<file path="config.mk">
export PLATFORM = ihp-sg13g2
export DESIGN_NAME = audio_pwm_dac
export DESIGN_NICKNAME = d
export VERILOG_FILES = /design/src/rtl/audio_pwm_dac.sv
export SDC_FILE = /design/constraint.sdc
export NUM_CORES = 1
export LEC_CHECK = 0
export BUFFER_PORTS_ARGS = -buffer_cell sg13g2_buf_2
export CORE_MARGIN = 20
export CORE_UTILIZATION = 45
export CTS_CLUSTER_SIZE = 5
export DETAILED_ROUTE_END_ITERATION = 6
export GPL_ROUTABILITY_DRIVEN = 0
export GPL_TIMING_DRIVEN = 0
export PLACE_DENSITY = 0.63
export SYNTH_ARGS = -nofsm -noshare
export SYNTH_HDL_FRONTEND = slang
export SYNTH_SLANG_ARGS = --single-unit
</file>
<file path="constraint.sdc">
create_clock -name clk -period 2.2 [get_ports clk]
set_input_delay 0.22 -clock clk [delete_from_list [all_inputs] [get_ports clk]]
set_output_delay 0.22 -clock clk [all_outputs]
set_load 0.005 [all_outputs]
</file>
<file path="src/rtl/audio_pwm_dac.sv">
// Audio output stage: small sample FIFO, sample-rate divider and PWM generator.
// Samples arrive over valid/ready, leave the FIFO one per sample period, and
// are rendered as a PWM stream whose duty only changes at a PWM period boundary.
module audio_pwm_dac #(
    parameter int SAMPLE_W   = 8,
    parameter int FIFO_DEPTH = 4,
    parameter int SAMPLE_DIV = 2268
) (
    input  logic                          clk,
    input  logic                          reset,
    input  logic                          enable,
    input  logic                          s_valid,
    input  logic [SAMPLE_W-1:0]           s_data,
    output logic                          s_ready,
    output logic                          pwm_out,
    output logic                          sample_tick,
    output logic [$clog2(FIFO_DEPTH):0]   fifo_level,
    output logic [15:0]                   underrun_cnt
);

    localparam int AW = $clog2(FIFO_DEPTH);
    localparam int LW = AW + 1;
    localparam int DW = $clog2(SAMPLE_DIV);

    localparam logic [DW-1:0]       DIV_LAST  = DW'(SAMPLE_DIV - 1);
    localparam logic [LW-1:0]       LVL_FULL  = LW'(FIFO_DEPTH);
    localparam logic [SAMPLE_W-1:0] MID       = {1'b1, {(SAMPLE_W-1){1'b0}}};
    localparam logic [SAMPLE_W-1:0] PWM_LAST  = {SAMPLE_W{1'b1}};

    logic [SAMPLE_W-1:0] mem [FIFO_DEPTH];
    logic [AW-1:0]       wr_ptr;
    logic [AW-1:0]       rd_ptr;
    logic [LW-1:0]       level;
    logic [LW-1:0]       level_next;
    logic                ready_q;
    logic [DW-1:0]       div_cnt;
    logic [SAMPLE_W-1:0] pwm_cnt;
    logic [SAMPLE_W-1:0] pending;
    logic [SAMPLE_W-1:0] duty;
    logic [15:0]         underruns;
    logic                push;
    logic                pop;
    logic                empty;

    function automatic logic [15:0] sat_inc(input logic [15:0] v);
        return (v == 16'hFFFF) ? v : v + 16'd1;
    endfunction

    assign empty        = (level == '0);
    assign sample_tick  = enable && (div_cnt == DIV_LAST);
    assign push         = s_valid && ready_q;
    assign pop          = sample_tick && !empty;
    assign s_ready      = ready_q;
    assign fifo_level   = level;
    assign underrun_cnt = underruns;

    // Next FIFO occupancy; a simultaneous push and pop leave it unchanged.
    always_comb begin
        level_next = level;
        if (push && !pop) begin
            level_next = level + LW'(1);
        end else if (pop && !push) begin
            level_next = level - LW'(1);
        end
    end

    // Sample storage; contents need no reset because the level gates every read.
    always_ff @(posedge clk) begin
        if (push) begin
            mem[wr_ptr] <= s_data;
        end
    end

    // FIFO pointers, occupancy and the registered ready flag.
    always_ff @(posedge clk or posedge reset) begin
        if (reset) begin
            wr_ptr  <= '0;
            rd_ptr  <= '0;
            level   <= '0;
            ready_q <= 1'b1;
        end else begin
            if (push) begin
                wr_ptr <= wr_ptr + AW'(1);
            end
            if (pop) begin
                rd_ptr <= rd_ptr + AW'(1);
            end
            level   <= level_next;
            ready_q <= (level_next != LVL_FULL);
        end
    end

    // Sample-period divider; parked at zero while playback is disabled.
    always_ff @(posedge clk or posedge reset) begin
        if (reset) begin
            div_cnt <= '0;
        end else if (!enable || sample_tick) begin
            div_cnt <= '0;
        end else begin
            div_cnt <= div_cnt + DW'(1);
        end
    end

    // On each tick take the FIFO head, or fall back to silence and count an underrun.
    always_ff @(posedge clk or posedge reset) begin
        if (reset) begin
            pending   <= MID;
            underruns <= '0;
        end else if (sample_tick) begin
            if (empty) begin
                pending   <= MID;
                underruns <= sat_inc(underruns);
            end else begin
                pending   <= mem[rd_ptr];
            end
        end
    end

    // PWM counter and duty latch; duty is loaded only on the last count of a period.
    always_ff @(posedge clk or posedge reset) begin
        if (reset) begin
            pwm_cnt <= '0;
            duty    <= MID;
            pwm_out <= 1'b0;
        end else begin
            if (!enable) begin
                pwm_cnt <= '0;
            end else begin
                pwm_cnt <= pwm_cnt + SAMPLE_W'(1);
                if (pwm_cnt == PWM_LAST) begin
                    duty <= pending;
                end
            end
            pwm_out <= enable && (pwm_cnt < duty);
        end
    end

endmodule
</file>
; ---- Word-level counts from Yosys, hierarchy flattened
; Memory sizes are Yosys's and may differ from the RTL's.
; Index checks and enable logic that the tools add are counted.
[word_totals]
reg_bits = 61
ramBits = 32
input_bits = 12
memories = 1
[mem_list]
columns = name, depth, word_bits, read_ports, rd_ports_with_merged_regs, write_ports, line
row1 = mem, 4, 8, 1, 0, 1, 30  ; logic [SAMPLE_W-1:0] mem [FIFO_DEPTH];
[classes]
addsub = 7
order_cmp = 1
eq_ne = 4
mux = 7
bitwise = 1
reduce_logical = 14
[ops]
columns = op, n
row1 = "16-bit by 1-bit adder with 16-bit output, second input constant", 1
row2 = "16-bit == test, second input constant", 1
row3 = 8-bit two-way mux, 2
row4 = "12-bit by 1-bit adder with 12-bit output, second input constant", 1
row5 = "12-bit == test, second input constant", 1
row6 = 12-bit two-way mux, 1
row7 = "8-bit by 1-bit adder with 8-bit output, second input constant", 1
row8 = "8-bit == test, second input constant", 1
row9 = 8-bit less-than comparator, 1
row10 = 1-bit logical AND, 6
row11 = 3-bit two-way mux, 2
row12 = "2-bit by 1-bit adder with 2-bit output, second input constant", 2
row13 = 1-bit zero test, 4
row14 = "3-bit by 1-bit adder with 3-bit output, second input constant", 1
row15 = 3-bit zero test, 1
row16 = "3-bit inequality test, second input constant", 1
row17 = 3-bit AND reduction, 1
row18 = "3-bit by 1-bit subtractor with 3-bit output, second input constant", 1
row19 = 1-bit two-way mux, 2
row20 = 2-bit AND reduction, 1
row21 = 1-bit logical OR, 1
row22 = 1-bit inverter, 1

; ---- Depth between registers and ports, before layout
; Gate-level depths: netlist (run 1).
[depth]
word_depth = 7
mapped_depth = 8
depth_no_buf = 6

; ---- Worst setup path after synthesis (run 1)
; No wires, ideal clock.
[synth_timing]
path_type = register to register
startpoint = register div_cnt[9]
endpoint = register underruns[9], in the netlist underrun_cnt[9]
setup_ps = 123
t_arrival_ps = 1119
required_time_ps = 2077
path_slack_ps = 958
stages_incl_launch_ff = 9
path_cell_list = dfrbpq_1 or4_1 or4_1 buf_4 inv_4 and2_2 buf_8 nand4_1 xnor2_1
[synth_between]
elab_chain_len = 3
[synth_rtl]
columns = item, line
row1 = from (decl), 36  ; logic [DW-1:0] div_cnt;
row2 = from (signal assigned), 100  ; div_cnt <= div_cnt + DW'(1);
row3 = 12-bit == test, 50  ; assign sample_tick = enable && (div_cnt == DIV_LAST);
row4 = 1-bit logical AND, 50
row5 = 3-bit AND reduction (no line), -
row6 = to (signal assigned), 112  ; underruns <= sat_inc(underruns);
row7 = to (decl), 40  ; logic [15:0] underruns;
; Every way passes these cells.
; A chain may end at the register's enable or synchronous reset.

; ---- Final worst setup path (run 1)
[layout_timing]
startpoint = register div_cnt[9]
endpoint = output port sample_tick
[layout_between]
elab_chain_len = 2
[layout_rtl]
columns = item, line
row1 = 12-bit == test, 50
row2 = 1-bit logical AND, 50
row3 = to (decl), 16  ; output logic sample_tick,
; Every way passes these cells.

==> run_results.csv, run 1 <==
group,metric,value,unit
synthesis,yosys.area.top_type_share,58.8,%
drt,routed_wl,11200,um
synthesis,syn_avg_cell_area,21.8,um2
die,start_util,46.0,%
timing,slew_violations,0,
synthesis,synth_cells,355,
clock_network,clock_sinks,93,
global_route,antenna_found_initial,0,
setup_path,arrival,1.44,ns
clock_network,cts_hold_buffers,0,
die,die_y,171,um
finish,layout_common_cells,"dfrbpq_1, mux2_1, buf_2",
finish,n_antenna_cell,0,
synthesis,yosysUniqueCellTypes,33,
clock_network,insertion_delay,0.34,ns
die,dieArea,0.0293,mm2
synthesis,synth_warnings,1,
clock_network,clk_pin_slew_worst_paths,0.04,ns
clock_network,ctsResizeCount,0,
pwr,p_sw_share,17.4,%
hold_path,min_from,"s_data[1]",
timing,period_needed,1.66,ns
pwr,leakagePower,0.546,uW
clock_network,numCtsBuffers,17,
synthesis,yosys_most_used_dff,"dfrbpq_1",
timing,rsz0062_at_grt,"no",
finish,nNetsFinal,470,
timing,fin_skew,0.00403,ns
global_route,grt_max_degree,17,
timing,hold_violations,0,
setup_path,rrSetupSlack,0.70,ns
drt,num_vias,2679,
hold_path,holdPathStages,2,
finish,synthToLayoutAreaGrowth,13.9,%
drt,drtIter0Drc,90,
clock_network,clockBufferDepth,2,
pwr,p_seq_share,65.4,%
hold_path,holdPathEnd,"mem[3][1]",
global_route,grt-ovfl-total,0,
setup_path,path_class,"reg2out",
synthesis,netlist_area,0.00775,mm2
setup_path,crit_path_end_kind,"output port",
timing,setup_ws,0.541,ns
die,die_x,171,um
pwr,switchingPower,772,uW
hold_path,hold_path.class,"in2reg",
pwr,clkPwrFrac,21.6,%
drt,firstDrtPassIters,4,
die,core,0.0168,mm2
synthesis,ys_seq_area_share,58.8,%
die,rows,34,
global_route,grt_pass1_wl,18200,um
clock_network,ctsHtreeMaxLevel,4,
drt,top_layer_used,"Metal4",
drt,detail_route.wl_per_cell,24.3,um
status,violations,"max-fanout violations",
drt,viasPerCell,5.84,
synthesis,synth_seq_cells,93,
status,status,"complete, but fails checks",
flow_run,cap_viol_max_count,0,
pwr,p_per_area,503,mW/mm2
drt,antenna_left,0,
clock_network,cts_root_buf,"buf_4",
timing,tns,0,ns
pwr,combPwrFrac,13.0,%
timing,tightest_slew,0.461,ns
die,tap-cell-count,0,
drt,drc,0,
timing,fmax,603,MHz
drt,wl_metal3,4660,um
finish,final_common_cell,"dfrbpq_1",
synthesis,yosysTopAreaCell,"dfrbpq_1",
setup_path,r2r-start,"div_cnt[9]",
die,boundaryPins,34,
clock_network,postCtsSetupRepairBufs,0,
setup_path,r2r-end,"underrun_cnt[4]",
setup_path,worstPathMaxFanout,8,
place,port-buffer-count,33,
global_route,grt_usage,5.52,%
place,hpwl,8310,um
finish,final_layout_size_suffix_gt1_share,13.5,%
setup_path,reg2reg_depth,9,
setup_path,cp.required,1.98,ns
timing,setup_viol,0,
pwr,internal_power,3670,uW
timing,slew_headroom,81.6,%
pwr,peakVddDrop,4160,uV
drt,wl_metal2,6450,um
timing,drv_fanout,1,
clock_network,cts_tree,"built",
global_route,grt_pass1_vias,2892,
finish,fillCellCount,923,
setup_path,startpoint_type,"flop",
timing,finalCritPeriodShare,75.4,%
synthesis,synth_area_leaders,"dfrbpq_1, mux2_1, xnor2_1, mux4_1, nand2_1",
place,place_ws,0.687,ns
drt,wl_metal4,46,um
[kinds of logic (layout without fill, tap and decap cells)]
family | Yosys count | after routing | share of synthesized area [%]
muxes | 49 | 49 | 13.5
AOI/OAI and AO/OA | 28 | 28 | 3.77
DFF | 93 | 93 | 58.8
buffers and inverters | 21 | 94 | 2.32
and+or+nand+nor | 126 | 126 | 14.6
other | 1 | 32 | 0.0937
xor gates and xnor gates | 37 | 37 | 6.93
[per-layer routing]
layer | GRT usage, % | up-vias
Metal5 | 0 | -
Metal2 | 14.6 | 1170
Metal1 | - | 1497
Metal4 | 0 | 0
Metal3 | 8.21 | 12
[stage by stage]
step | area (um2) | cells | total power (uW) | hold slack (ns) | util [%]
floorplan | 7970 | 386 | 3340 | 0.262 | -
global placement | 8270 | 419 | 3490 | 0.273 | 49.1
detailed placement | 8420 | 439 | 3520 | 0.277 | 50.0
CTS | 8830 | 459 | 4480 | 0.0803 | 52.4
global route | 8830 | 459 | 4620 | 0.0666 | 52.4
finish | 8830 | 459 | 4440 | 0.0932 | 52.4
[cells in the mapped netlist, types with 3 or more instances]
master	n
and2_1	15
xor2_1	10
nor2_1	18
a21oi_1	4
mux4_1	8
mux2_1	41
o21ai_1	14
nor3_1	6
nor2b_1	10
a221oi_1	4
a22oi_1	3
dfrbpq_1	93
inv_1	11
nand4_1	14
nand3_1	10
xnor2_1	27
a21o_1	3
nor2_2	3
nand2_1	33
buf_1	4
and3_1	4
nand2b_1	5
[critical path, cell delays in order (launching register included)]
cell and delay, ns:
dfrbpq_1 0.20, or4_1 0.21, or4_1 0.21, buf_4 0.10, inv_4 0.03, buf_8 0.07
buf_1 0.15, buf_2 0.12
[registers in the layout, summed over array words and instances, names as in the netlist]
name / flops
mem: 32
underrun_cnt: 16
div_cnt: 12
duty: 8
pending: 8
pwm_cnt: 8
fifo_level: 3
rd_ptr: 2
wr_ptr: 2
pwm_out: 1
s_ready: 1
[area by class of cell]
class | count | area, um2 | share of cell area, %
Sequential cell | 93 | 4560 | 51.6
Multi-Input combinational cell | 240 | 3010 | 34.1
Timing Repair Buffer | 53 | 445 | 5.04
Clock buffer | 17 | 392 | 4.44
Tie cell | 32 | 232 | 2.63
Buffer | 9 | 109 | 1.23
Inverter | 12 | 70.8 | 0.802
Clock inverter | 3 | 16.3 | 0.185
[power groups by stage]
stage / combinational [uW] / clock (uW) / sequential [uW]
after floorplan: 443 / 0 / 2900
after global placement: 547 / 0 / 2940
after detailed placement: 584 / 0 / 2940
after CTS: 588 / 981 / 2910
after global routing: 636 / 1040 / 2940
final: 579 / 958 / 2910
[worst max-delay path by stage]
stage | from | depth (start not counted) | end | slack, ns
floorplan | reset | 1 | div_cnt[0] | 0.70
global route | div_cnt[9] | 7 | sample_tick | 0.41
detailed placement | div_cnt[9] | 9 | underrun_cnt[4] | 0.69
CTS | div_cnt[9] | 7 | sample_tick | 0.49
finish | div_cnt[9] | 7 | sample_tick | 0.54
global placement | reset | 2 | pending[1] | 0.25
No activity file was read; power rests on OpenSTA's default activity.
==> run 2, diff against run 1 <==
==> constraint.sdc (replaced) <==
create_clock -name clk -period 1.74 [get_ports clk]
set_input_delay 0.174 -clock clk [delete_from_list [all_inputs] [get_ports clk]]
set_output_delay 0.174 -clock clk [all_outputs]
set_load 0.005 [all_outputs]
==> run_results.csv, run 2 (synthesis gave the netlist of run 1 again) <==
group,metric,value,unit
global_route,grt_use_metal2,14.6,%
drt,firstDrtPassIters,4,
clock_network,clk_pin_slew_worst_paths,0.04,ns
status,violations,"max-fanout violations",
setup_path,crit_buf_inv,5,
setup_path,reg2reg_depth,9,
pwr,p_per_area,636,mW/mm2
global_route,grt-ovfl-total,0,
finish,largest_register_ffs,32,
finish,synthToLayoutAreaGrowth,13.9,%
status,status,"complete, but fails checks",
die,dieArea,0.0293,mm2
timing,fin_skew,0.00381,ns
pwr,leakagePower,0.546,uW
finish,nNetsFinal,470,
timing,tns,0,ns
pwr,p_sw_share,17.4,%
global_route,grtUsagemetal3,8.21,%
clock_network,postCtsSetupRepairBufs,0,
clock_network,ctsHtreeMaxLevel,4,
hold_path,holdPathStages,2,
pwr,peakVddDrop,5250,uV
setup_path,arrival,1.38,ns
flow_run,cap_viol_max_count,0,
drt,antenna_left,0,
timing,setup_viol,0,
setup_path,startpoint_type,"flop",
setup_path,cp.required,1.57,ns
setup_path,max_stage_delay,0.21,ns
global_route,grt_pass1_wl,18200,um
drt,drtIter0Drc,91,
die,core,0.0168,mm2
drt,wl_metal4,89,um
place,hpwl,8310,um
pwr,clkPwrFrac,21.5,%
global_route,antenna_found_initial,0,
drt,viasPerCell,5.85,
clock_network,clockBufferDepth,2,
hold_path,hold_path.class,"in2reg",
timing,rsz0062_at_grt,"no",
timing,slew_violations,0,
global_route,grt_max_degree,17,
place,port-buffer-count,33,
drt,num_vias,2685,
setup_path,path_cells,"or4_1 > or4_1 > buf_4 > inv_4 > buf_8 > buf_2 > buf_2",
hold_path,holdPathEnd,"mem[3][1]",
finish,utilization,52.4,%
drt,routed_wl,11100,um
finish,regMostFlops,"mem",
global_route,use_metal4,0,%
setup_path,worst_path_max_delay_cell,"or4_1",
die,tap-cell-count,0,
die,die_y,171,um
timing,fmax,644,MHz
timing,hold_violations,0,
clock_network,cts_tree,"built",
setup_path,crit_path_end_kind,"output port",
setup_path,cp_top_family,"simple AND/OR/NAND/NOR gates",
drt,wl_metal3,4650,um
finish,instances_no_fill,459,
die,boundaryPins,34,
finish,layout_common_cells,"dfrbpq_1, mux2_1, buf_2",
drt,detail_route.wl_per_cell,24.3,um
clock_network,cts_root_buf,"buf_4",
finish,final_common_cell,"dfrbpq_1",
timing,slew_headroom,81.6,%
pwr,report.power.total,5620,uW
setup_path,path_class,"reg2out",
timing,drv_fanout,1,
setup_path,r2r-start,"div_cnt[9]",
setup_path,r2r-end,"underrun_cnt[4]",
finish,final_layout_size_suffix_gt1_share,13.7,%
place,dp.cells,439,
global_route,grt_usage,5.52,%
clock_network,clock_sinks,93,
setup_path,rrSetupSlack,0.24,ns
die,rows,34,
pwr,p_seq_share,65.4,%
timing,tightest_slew,0.461,ns
global_route,grt_pass1_vias,2892,
pwr,switchingPower,976,uW
hold_path,min_from,"s_data[1]",
die,die_x,171,um
finish,n_antenna_cell,0,
timing,period_needed,1.55,ns
pwr,internal_power,4640,uW
global_route,top_usage_layer,"Metal2",
setup_path,worstPathMaxFanout,8,
drt,drc,0,
timing,finalCritPeriodShare,89.3,%
die,start_util,46.0,%
drt,wl_metal2,6410,um
pwr,combPwrFrac,13.0,%
clock_network,numCtsBuffers,17,
clock_network,insertion_delay,0.34,ns
-- run 2: changes by cell type in the layout (fill, tap and decap cells not counted) --
cell,change
buf_1,-1
buf_2,+1
-- run 2: worst max-delay path by stage --
| stage | start | endpoint | cells after the start |
|---|---|---|---|
| finish | div_cnt[9] | sample_tick | 7 |
| global route | div_cnt[9] | sample_tick | 7 |
| CTS | div_cnt[9] | sample_tick | 7 |
| detailed placement | div_cnt[9] | underrun_cnt[4] | 9 |
| global placement | reset | pending[1] | 2 |
| floorplan | reset | div_cnt[0] | 1 |
-- run 2: routing by layer --
metal	vias up	share of wire (%)
Metal4	0	0.80
Metal2	1173	58
Metal5	-	0
Metal3	15	42
Metal1	1497	-
-- run 2: stage by stage --
stage               area [um2]  setup WS (ns)  hold WS [ns]
finish                    8830          0.187        0.0474
global route              8830         0.0736        0.0206
CTS                       8830         0.0761        0.0343
detailed placement        8420          0.227         0.277
global placement          8270         -0.164         0.273
floorplan                 7970          0.288         0.262
-- run 2: worst reg2reg max path, stage by stage (launching register included) --
cell,delay (ns)
dfrbpq_1,0.20
or4_1,0.21
or4_1,0.21
buf_4,0.10
inv_4,0.04
and2_2,0.11
buf_8,0.08
buf_1,0.15
nand4_1,0.16
xnor2_1,0.11
-- run 2: power groups by stage --
stage	clock, uW	combinational (uW)	sequential, uW
4_1_cts	1240	743	3680
5_1_grt	1320	804	3710
2_1_floorplan	0	560	3660
3_3_place_gp	0	691	3720
6_report	1210	733	3670
3_5_place_dp	0	738	3710
-- run 2: layout make-up --
type                    instances  area (um2)
tie cells                      32         232
clock buffers                  17         392
multi-input cells             240        3010
fillers                       924        8010
inverters                      12        70.8
clock inverters                 3        16.3
flip-flops and latches         93        4560
plain buffers                   9         109
repair buffers                 53         446
-- run 2: timing repair --
action                                  in CTS  in global routing
hold buffers                                 0                  0
gates resized for setup                      0                  1
endpoints found under the setup margin       0                  1
==> run 3, diff against run 2 <==
--- a/config.mk
+++ b/config.mk
@@ -12,7 +12,9 @@
 export DETAILED_ROUTE_END_ITERATION = 6
 export GPL_ROUTABILITY_DRIVEN = 0
 export GPL_TIMING_DRIVEN = 0
+export MAX_ROUTING_LAYER = Metal4
 export PLACE_DENSITY = 0.63
+export SETUP_SLACK_MARGIN = 0.4
 export SYNTH_ARGS = -nofsm -noshare
 export SYNTH_HDL_FRONTEND = slang
 export SYNTH_SLANG_ARGS = --single-unit
==> run_results.csv, run 3 (synthesis gave the netlist of run 1 again) <==
group,metric,value,unit
status,status,"complete, but fails checks",
status,violations,"max-fanout violations",
pwr,peakVddDrop,8340,uV
global_route,grt_pass1_wl,19000,um
die,core,0.0168,mm2
finish,layout_common_cells,"dfrbpq_1, buf_2, mux2_1",
finish,n_antenna_cell,0,
timing,tightest_slew,0.462,ns
hold_path,hold_path.class,"in2reg",
clock_network,cts_tree,"built",
drt,detail_route.wl_per_cell,24.6,um
drt,firstDrtPassIters,4,
die,rows,34,
clock_network,cts_hold_buffers,0,
place,placed_area,0.00842,mm2
die,dieArea,0.0293,mm2
drt,routed_wl,11800,um
global_route,use_metal4,0,%
clock_network,clk_pin_slew_worst_paths,0.04,ns
global_route,grt_usage,7.98,%
setup_path,arrival,1.23,ns
setup_path,critPathLaunch,"div_cnt[10]",
die,die_y,171,um
timing,period_needed,1.41,ns
timing,fin_skew,0.00993,ns
finish,postLayoutCellArea,0.00930,mm2
timing,fmax,711,MHz
global_route,grt_use_metal2,15.5,%
timing,hold_violations,0,
clock_network,insertion_delay,0.34,ns
clock_network,clockBufferDepth,2,
finish,regMostFlops,"mem",
drt,antenna_left,0,
finish,nNetsFinal,491,
die,die_x,171,um
drt,wl_metal2,7040,um
global_route,grt-ovfl-total,0,
setup_path,worst_path_max_delay_cell,"or4_1",
global_route,grtUsagemetal3,8.30,%
drt,viasPerCell,5.84,
finish,synthToLayoutAreaGrowth,20.0,%
place,hpwl,8310,um
die,boundaryPins,34,
flow_run,cap_viol_max_count,0,
setup_path,crit_path_end_kind,"output port",
setup_path,r2r-end,"underrun_cnt[5]",
setup_path,startpoint_type,"flop",
clock_network,ctsHtreeMaxLevel,4,
drt,num_vias,2801,
timing,rsz0062_at_grt,"yes",
setup_path,path_cells,"or4_1 > or4_1 > buf_8 > inv_8 > buf_16 > buf_16 > buf_8",
clock_network,clock_sinks,93,
finish,final_layout_size_suffix_gt1_share,19.0,%
setup_path,cp-endpoint,"sample_tick",
global_route,grt_pass1_vias,2998,
setup_path,r2r-start,"div_cnt[10]",
clock_network,cts_root_buf,"buf_4",
pwr,p_per_area,608,mW/mm2
global_route,top_usage_layer,"Metal2",
pwr,leakagePower,0.525,uW
global_route,antenna_found_initial,0,
drt,drtIter0Drc,88,
timing,finalCritPeriodShare,80.8,%
timing,slew_violations,0,
finish,fillCellCount,918,
timing,slew_headroom,81.6,%
timing,setup_viol,0,
setup_path,max_stage_delay,0.20,ns
setup_path,rrSetupSlack,0.34,ns
drt,wl_metal4,68,um
global_route,grt_max_degree,17,
timing,tns,0,ns
die,tap-cell-count,0,
timing,drv_fanout,1,
setup_path,reg2reg_depth,10,
die,start_util,46.0,%
finish,final_common_cell,"dfrbpq_1",
place,port-buffer-count,33,
drt,wl_metal3,4680,um
setup_path,worstPathMaxFanout,3,
setup_path,path_class,"reg2out",
setup_path,cp.required,1.57,ns
clock_network,numCtsBuffers,17,
finish,largest_register_ffs,32,
drt,drc,0,
==> run 3: changes by cell type in the layout (fill, tap and decap cells not counted), sizes merged <==
cell / previous run / this run
buf: 79 / 100
==> run 3: final cells by class <==
| type | instances | area [um2] | share of cell area, % |
|---|---|---|---|
| Timing Repair Buffer | 74 | 815 | 8.76 |
| Clock buffer | 17 | 392 | 4.21 |
| Tie cell | 32 | 232 | 2.50 |
| Buffer | 9 | 156 | 1.68 |
| Multi-Input combinational cell | 240 | 3050 | 32.8 |
| Inverter | 12 | 79.8 | 0.858 |
| Sequential cell | 93 | 4560 | 49.1 |
| Clock inverter | 3 | 16.3 | 0.176 |
==> run 3: worst min path at each step <==
stage,start,end,slack (ns),cells past startpoint
floorplan,pending[0],pending[0],0.26,2
CTS,s_data[0],mem[3][0],0.04,2
global route,s_data[5],mem[3][5],0.02,2
global placement,pending[4],pending[4],0.27,2
finish,s_data[0],mem[3][0],0.05,2
detailed placement,pending[4],pending[4],0.28,2
==> run 3: critical path: cells and delay by family (launching register included) <==
kind | cells | cell delay, ns
buffers and inverters | 5 | 0.31
DFF | 1 | 0.19
and+or+nand+nor | 2 | 0.39
==> run 3: metal layers <==
| metal | share of wire [%] | vias up |
|---|---|---|
| Metal2 | 60 | 1244 |
| Metal5 | 0 | - |
| Metal4 | 0.58 | 0 |
| Metal1 | - | 1535 |
| Metal3 | 40 | 22 |
==> run 3: stage by stage <==
step	hold WS, ns	util (%)	cells	worst slack, ns	total power [uW]
2_1_floorplan	0.262	-	386	0.498	4220
6_report	0.0520	55.2	480	0.333	5660
4_1_cts	0.0377	54.2	472	0.302	5660
3_3_place_gp	0.273	49.1	419	0.382	4410
3_5_place_dp	0.277	50.0	439	0.206	4450
5_1_grt	0.0235	55.2	480	0.257	5860
==> run 3: timing repair <==
item,CTS,global route
endpoints found under the setup margin,29,46
pin swaps,9,9
gates resized for setup,25,13
setup buffers,13,8
hold endpoints to repair,0,0
==> run 3: power by group <==
part	internal [uW]	switching [uW]
sequential	3500	181
clock	698	510
combinational	472	297
